`config.mk`:
```
export PLATFORM = ihp-sg13g2
export DESIGN_NAME = wb_regfile
export DESIGN_NICKNAME = d
export VERILOG_FILES = /design/src/rtl/wb_regfile.sv
export SDC_FILE = /design/constraint.sdc
export NUM_CORES = 2
export LEC_CHECK = 0
export ABC_AREA = 1
export BUFFER_PORTS_ARGS = -buffer_cell sg13g2_buf_2
export CAP_MARGIN = 20
export CORE_MARGIN = 24
export CORE_UTILIZATION = 50
export DETAILED_ROUTE_END_ITERATION = 12
export PLACE_DENSITY_LB_ADDON = 0.12
export SETUP_SLACK_MARGIN = 0.5
export SYNTH_ARGS = -nofsm -noshare
export SYNTH_HDL_FRONTEND = slang
export SYNTH_SLANG_ARGS = --single-unit
```
`constraint.sdc`:
```
create_clock -name clk -period 27.3 [get_ports clk]
set_input_delay 5.46 -clock clk [delete_from_list [all_inputs] [get_ports clk]]
set_output_delay 5.46 -clock clk [all_outputs]
set_load 0.02 [all_outputs]
```
`src/rtl/wb_regfile.sv`:
```
// ----------------------------------------------------------------------------
// wb_regfile
//
// Writeback stage of the pipeline and owner of the architectural integer
// register file (x0..x31). It takes the registered MEM/WB fields and selects
// the result, applying load extension where needed. It commits that result on
// the rising clock edge. It also serves the two decode read ports, which bypass
// the value being written this cycle, and exports the writeback value so EX
// can forward it.
//
// Optional build macro:
//   WB_INSTRET_EN  adds a 64-bit retired-instruction counter on port instret
//
// Ports:
//   clk        in   system clock, rising edge
//   rst        in   asynchronous, active-high reset
//   wbValid    in   MEM/WB slot holds a real instruction (0 = bubble)
//   regWrtw    in   instruction writes rd
//   rsltSrcw   in   result select: 00 ALU, 01 load, 10 pc+4, 11 reserved
//   readDw     in   raw data-memory read word
//   pc4w       in   PC+4 of the instruction
//   ujWrtBckw  in   ALU / LUI / AUIPC result
//   rdw        in   destination register index
//   ldFn3w     in   load funct3 (LB/LH/LW/LBU/LHU)
//   ldOffw     in   byte offset of the load address
//   rs1d/rs2d  in   decode read indices
//   rd1d/rd2d  out  decode read data (combinational, with write-through)
//   fwdEnw     out  writeback forwarding valid (equals the write enable)
//   fwdRdw     out  writeback forwarding destination
//   fwdDataw   out  writeback forwarding data (valid regardless of fwdEnw)
//   instret    out  retired-instruction count (WB_INSTRET_EN only)
// ----------------------------------------------------------------------------
module wb_regfile #(
   parameter int unsigned XLEN = 32,
   parameter int unsigned NREG = 32,
   localparam int unsigned RegAw = $clog2(NREG)
) (
   input  logic             clk,
   input  logic             rst,
   input  logic             wbValid,
   input  logic             regWrtw,
   input  logic [1:0]       rsltSrcw,
   input  logic [XLEN-1:0]  readDw,
   input  logic [XLEN-1:0]  pc4w,
   input  logic [XLEN-1:0]  ujWrtBckw,
   input  logic [RegAw-1:0] rdw,
   input  logic [2:0]       ldFn3w,
   input  logic [1:0]       ldOffw,
   input  logic [RegAw-1:0] rs1d,
   input  logic [RegAw-1:0] rs2d,
   output logic [XLEN-1:0]  rd1d,
   output logic [XLEN-1:0]  rd2d,
   output logic             fwdEnw,
   output logic [RegAw-1:0] fwdRdw,
   output logic [XLEN-1:0]  fwdDataw
`ifdef WB_INSTRET_EN
   ,
   output logic [63:0]      instret
`endif
);

   localparam logic [1:0] SrcAlu  = 2'b00;
   localparam logic [1:0] SrcLoad = 2'b01;
   localparam logic [1:0] SrcPc4  = 2'b10;

   localparam logic [2:0] FnLb  = 3'b000;
   localparam logic [2:0] FnLh  = 3'b001;
   localparam logic [2:0] FnLw  = 3'b010;
   localparam logic [2:0] FnLbu = 3'b100;
   localparam logic [2:0] FnLhu = 3'b101;

   logic            we;
   logic [7:0]      ld_byte;
   logic [15:0]     ld_half;
   logic [XLEN-1:0] load_data;
   logic [XLEN-1:0] result;

   // Entry 0 is never written; reads of x0 are forced to zero below.
   logic [XLEN-1:0] regs_q [NREG];

   // ---------------------------------------------------------------------
   // Load lane selection and extension
   // ---------------------------------------------------------------------
   always_comb begin
      ld_byte = readDw[7:0];
      unique case (ldOffw)
         2'd0: ld_byte = readDw[7:0];
         2'd1: ld_byte = readDw[15:8];
         2'd2: ld_byte = readDw[23:16];
         2'd3: ld_byte = readDw[31:24];
         default: ld_byte = readDw[7:0];
      endcase
   end

   // A misaligned halfword offset only looks at ldOffw[1]; alignment traps
   // are raised upstream, not here.
   assign ld_half = ldOffw[1] ? readDw[31:16] : readDw[15:0];

   always_comb begin
      load_data = '0;
      case (ldFn3w)
         FnLb:    load_data = {{(XLEN-8){ld_byte[7]}}, ld_byte};
         FnLh:    load_data = {{(XLEN-16){ld_half[15]}}, ld_half};
         FnLw:    load_data = readDw;
         FnLbu:   load_data = {{(XLEN-8){1'b0}}, ld_byte};
         FnLhu:   load_data = {{(XLEN-16){1'b0}}, ld_half};
         // Undefined funct3 still commits, with a zero result.
         default: load_data = '0;
      endcase
   end

   // ---------------------------------------------------------------------
   // Result select and write enable
   // ---------------------------------------------------------------------
   always_comb begin
      result = '0;
      case (rsltSrcw)
         SrcAlu:  result = ujWrtBckw;
         SrcLoad: result = load_data;
         SrcPc4:  result = pc4w;
         default: result = '0;
      endcase
   end

   // x0 writes and the reserved select are dropped here. This makes forwarding
   // never advertise them.
   assign we = wbValid & regWrtw & (rdw != '0) & (rsltSrcw != 2'b11);

   assign fwdEnw   = we;
   assign fwdRdw   = rdw;
   assign fwdDataw = result;

   // ---------------------------------------------------------------------
   // Architectural register file
   // ---------------------------------------------------------------------
   always_ff @(posedge clk or posedge rst) begin
      if (rst) begin
         for (int unsigned i = 1; i < NREG; i++) begin
            regs_q[i] <= '0;
         end
      end else begin
         for (int unsigned i = 1; i < NREG; i++) begin
            if (we && (rdw == RegAw'(i))) begin
               regs_q[i] <= result;
            end
         end
      end
   end

   // ---------------------------------------------------------------------
   // Decode read ports with same-cycle write-through
   // ---------------------------------------------------------------------
   // While rst is high the bypass path must not leak a pending result.
   always_comb begin
      rd1d = '0;
      if (!rst && (rs1d != '0)) begin
         if (we && (rs1d == rdw)) begin
            rd1d = result;
         end else begin
            rd1d = regs_q[rs1d];
         end
      end
   end

   always_comb begin
      rd2d = '0;
      if (!rst && (rs2d != '0)) begin
         if (we && (rs2d == rdw)) begin
            rd2d = result;
         end else begin
            rd2d = regs_q[rs2d];
         end
      end
   end

`ifdef WB_INSTRET_EN
   // ---------------------------------------------------------------------
   // Retired-instruction counter: counts every valid slot, writing or not
   // ---------------------------------------------------------------------
   logic [63:0] instret_q;

   always_ff @(posedge clk or posedge rst) begin
      if (rst) begin
         instret_q <= '0;
      end else if (wbValid) begin
         instret_q <= instret_q + 64'd1;
      end
   end

   assign instret = instret_q;
`endif

endmodule

```
==> summary.txt <==
Yosys
  – Post-synthesis cell count: 8141
  – Yosys warnings: 98
  – Syn avg cell area: 14.4 sq um
  – Most used DFF post-synth: dfrbpq_1
  – Largest family of logic cells by synthesized area: simple AND/OR/NAND/NOR gates
  – Xor and xnor area share after synthesis: 0.123%
  – Simple-gate share of the synthesized area: 22.6%
  – #FFs+latches synth: 992
  – Multiplexer share of the synthesized area: 4.41%
  – Post-synthesis cell type count: 31
  – Synth Cell Area: 118000 sq um
  – Post-synthesis sequential area ratio: 41.3%
  – Post-synthesis net count: 8263
  – Compound-Gate Fraction of Synth Area: 16.6%

Route
  – DR WL/cell: 40.6 um
  – Drc violations: 0
  – Post-route ant nets: 0
  – WL final: 361 mm
  – Vias: 61800
  – DRT Pass-1 Iters: 5
  – Routed vias/inst: 6.94
  – Starting DRT DRC Count: 5476

Critical path
  – CP max-delay cell: a21oi_1
  – CP Class: primary input to output port
  – Critical Path AT: 8.53 ns
  – Critical Path End Type: output port
  – Worst path required time: 21.84 ns
  – Critical path's top delay family: buffers and inverters
  – Crit-path max FO: 8
  – CP dominant cell by count: buf_1
  – Reg2reg path depth: 2
  – CP Buf/Inv Count: 8
  – CP cell instances: buf_2, buf_1, nor2_2, buf_1, buf_1, buf_1, buf_1, buf_1, a22oi_1, nand3_1, nand3_1, nand2_1, a21oi_1, nor2_1, buf_2
  – CP startpoint kind: primary input
  – Crit. path cell count: 15
  – Worst path max stage delay: 0.41 ns

Clock tree
  – Max clock buf depth: 4
  – CTS clk-pin slew, worst paths: 0.02 ns
  – Post-CTS sizing: 0
  – Worst skew pair latency: 0.42 ns
  – TritonCTS clock tree: done
  – CTS root buffer: buf_16
  – Cts bufs inserted: 173
  – Hold buffers post-CTS: 0
  – H-tree depth: 5
  – Post-CTS Setup Repair Bufs: 0
  – CTS Sinks: 992

Layout
  – Fin area: 122000 sq um
  – Final core occ: 52.6%
  – Largest register FFs: 992
  – Non-filler cells, final: 8900
  – Fraction of layout instances using a drive strength above 1: 10.1%
  – Top Registers: regs_q (992)
  – N_diodes: 0
  – Layout Nets: 9020
  – Area delta synth->final: 4.11%
  – Largest register by flop count: regs_q

STA
  – Max-slew violations: 0
  – Period utilization: 51.3%
  – Final setup margin: 13.31 ns
  – Slew HR: 55.9%
  – Max-fanout violation count: 1
  – Post-Route Setup TNS: 0 ns
  – Final min period: 13.99 ns
  – Final setup viols: 0
  – Clk_skew: 0 ns
  – Final hold viol count: 0
  – Tightest Pin Transition: 1.11 ns
  – Fmax achieved: 0.0715 GHz
  – RSZ-0062 raised after global routing: no

GRT
  – Vias in the first global route: 58700
  – Overall global routing resource usage: 15.8%
  – Total grt overflow: 0
  – Largest net degree at the start of global routing: 17
  – Initial antenna violation count: 3
  – First-pass GRT wire length: 505 mm

Placement
  – Placement Cell Area: 114000 sq um
  – GP Congestion: 0.611
  – Port Buffers: 223
  – DPL Wire Length: 279 mm
  – # placed instances: 8723
  – Placement Setup Slack: 13.41 ns

Die
  – Well Taps: 0
  – Chip Height: 533 um
  – Die W: 533 um
  – Io pins: 224
  – Core Area: 233000 sq um
  – FP Rows: 127
  – Die ar.: 284000 sq um
  – Initial Util: 50.5%

Run
  – Max Cap Violations: 0

Power and ir drop
  – Switching Fraction: 21.9%
  – Sequential share of power: 53.1%
  – PD cells: 34.5 nW/um^2
  – Internal power: 3290 uW
  – Worst VDD drop: 1870 uV
  – Clock power share: 34.1%
  – Combinational share of power: 12.8%
  – Net switching power of the design: 925 uW
  – P_leak: 7.50 uW

Status
  – Failing checks: fanout limit
  – Outcome: complete, but fails checks

Min path
  – Hold depth: 2
  – Hold WC Path Type: flop to flop
## synthesized netlist by cell type, types with 6 or more instances
library cell,n,area share [%]
nand2b_1,25,0.19
nand3_1,562,4.3
buf_16,65,2.5
buf_4,228,2.8
nor2_2,7,0.065
inv_4,6,0.056
a21oi_1,730,5.6
nor2b_1,37,0.29
nand2_2,445,4.1
a21oi_2,11,0.14
xnor2_1,6,0.074
inv_1,727,3.4
nor3_1,81,0.63
o21ai_1,1241,9.6
nand3b_1,6,0.065
mux2_1,286,4.4
nand2_1,1585,9.8
buf_2,254,2.0
inv_2,8,0.049
dfrbpq_1,992,41
nor3_2,24,0.33
buf_1,33,0.20
buf_8,198,4.0
nor2_1,441,2.7
a22oi_1,126,1.2
## final cells by class
| type | count | area (sq um) |
|---|---|---|
| Multi-Input combinational cell | 5629 | 51400 |
| Timing Repair Buffer | 1360 | 10300 |
| Inverter | 742 | 4120 |
| Clock buffer | 177 | 8030 |
| Sequential cell | 992 | 48600 |
| Fill cell | 13500 | 110000 |
## cell usage in the layout, fill, tap and decap left out, types with 4 or more instances in the layout
cell | netlist | final
a21o_1 | 4 | 4
a21oi_1 | 730 | 730
a21oi_2 | 11 | 11
a22oi_1 | 126 | 126
and2_1 | 4 | 4
buf_1 | 33 | 1137
buf_16 | 65 | 177
buf_2 | 254 | 223
dfrbpq_1 | 992 | 992
inv_1 | 727 | 727
inv_2 | 8 | 8
inv_4 | 6 | 6
mux2_1 | 286 | 286
nand2_1 | 1585 | 1585
nand2_2 | 445 | 445
nand2b_1 | 25 | 25
nand3_1 | 562 | 562
nand3b_1 | 6 | 6
nor2_1 | 441 | 441
nor2_2 | 7 | 7
nor2b_1 | 37 | 37
nor3_1 | 81 | 81
nor3_2 | 24 | 24
o21ai_1 | 1241 | 1241
xnor2_1 | 6 | 6
xor2_1 | 4 | 4
## cells by family (layout without fill, tap and decap cells)
logic type / after synthesis / in the layout
AND/OR/NAND/NOR: 3221 / 3221
AO/OA/AOI/OAI: 2112 / 2112
buffers and inverters: 1520 / 2279
flip-flops: 992 / 992
multiplexers: 286 / 286
XOR/XNOR: 10 / 10
## path summary, 6_finish.rpt
kind	endpoint	slack, ns	startpoint
hold / removal	regs_q[932]$_DFFE_PP0P_	0.31	regs_q[932]$_DFFE_PP0P_
setup reg to reg	regs_q[38]$_DFFE_PP0P_	26.78	regs_q[38]$_DFFE_PP0P_
hold reg to reg	regs_q[932]$_DFFE_PP0P_	0.31	regs_q[932]$_DFFE_PP0P_
setup / recovery	rd2d[15]	13.31	rs2d[1]
max in group asynchronous	regs_q[529]$_DFFE_PP0P_	19.44	rst
min in group asynchronous	regs_q[458]$_DFFE_PP0P_	5.53	rst
## routing by layer
layer / GRT usage, % / routed length [um] / up-vias
Metal5: 0.254 / 2620 / -
Metal4: 0.969 / 28500 / 129
Metal3: 27.6 / 174000 / 3248
Metal2: 35.1 / 156000 / 29500
Metal1: - / - / 28900
## worst register-to-register path, stage by stage (launching register included)
cell      delay (ns)
dfrbpq_1        0.17
inv_1           0.07
o21ai_1         0.13
## metrics by stage
step	hold slack [ns]	power, uW
after floorplan	0.286	2770
after global placement	0.300	2770
after detailed placement	0.303	2780
after CTS	0.313	4190
after global routing	0.327	4330
final	0.311	4220
## power groups by stage
stage               Sequential (uW)  Clock (uW)  Combinational (uW)
finish                         2240        1440                 542
global route                   2250        1480                 593
CTS                            2240        1430                 530
detailed placement             2250           0                 527
global placement               2250           0                 521
floorplan                      2360           0                 414
No activity file was read; power rests on OpenSTA's default activity.
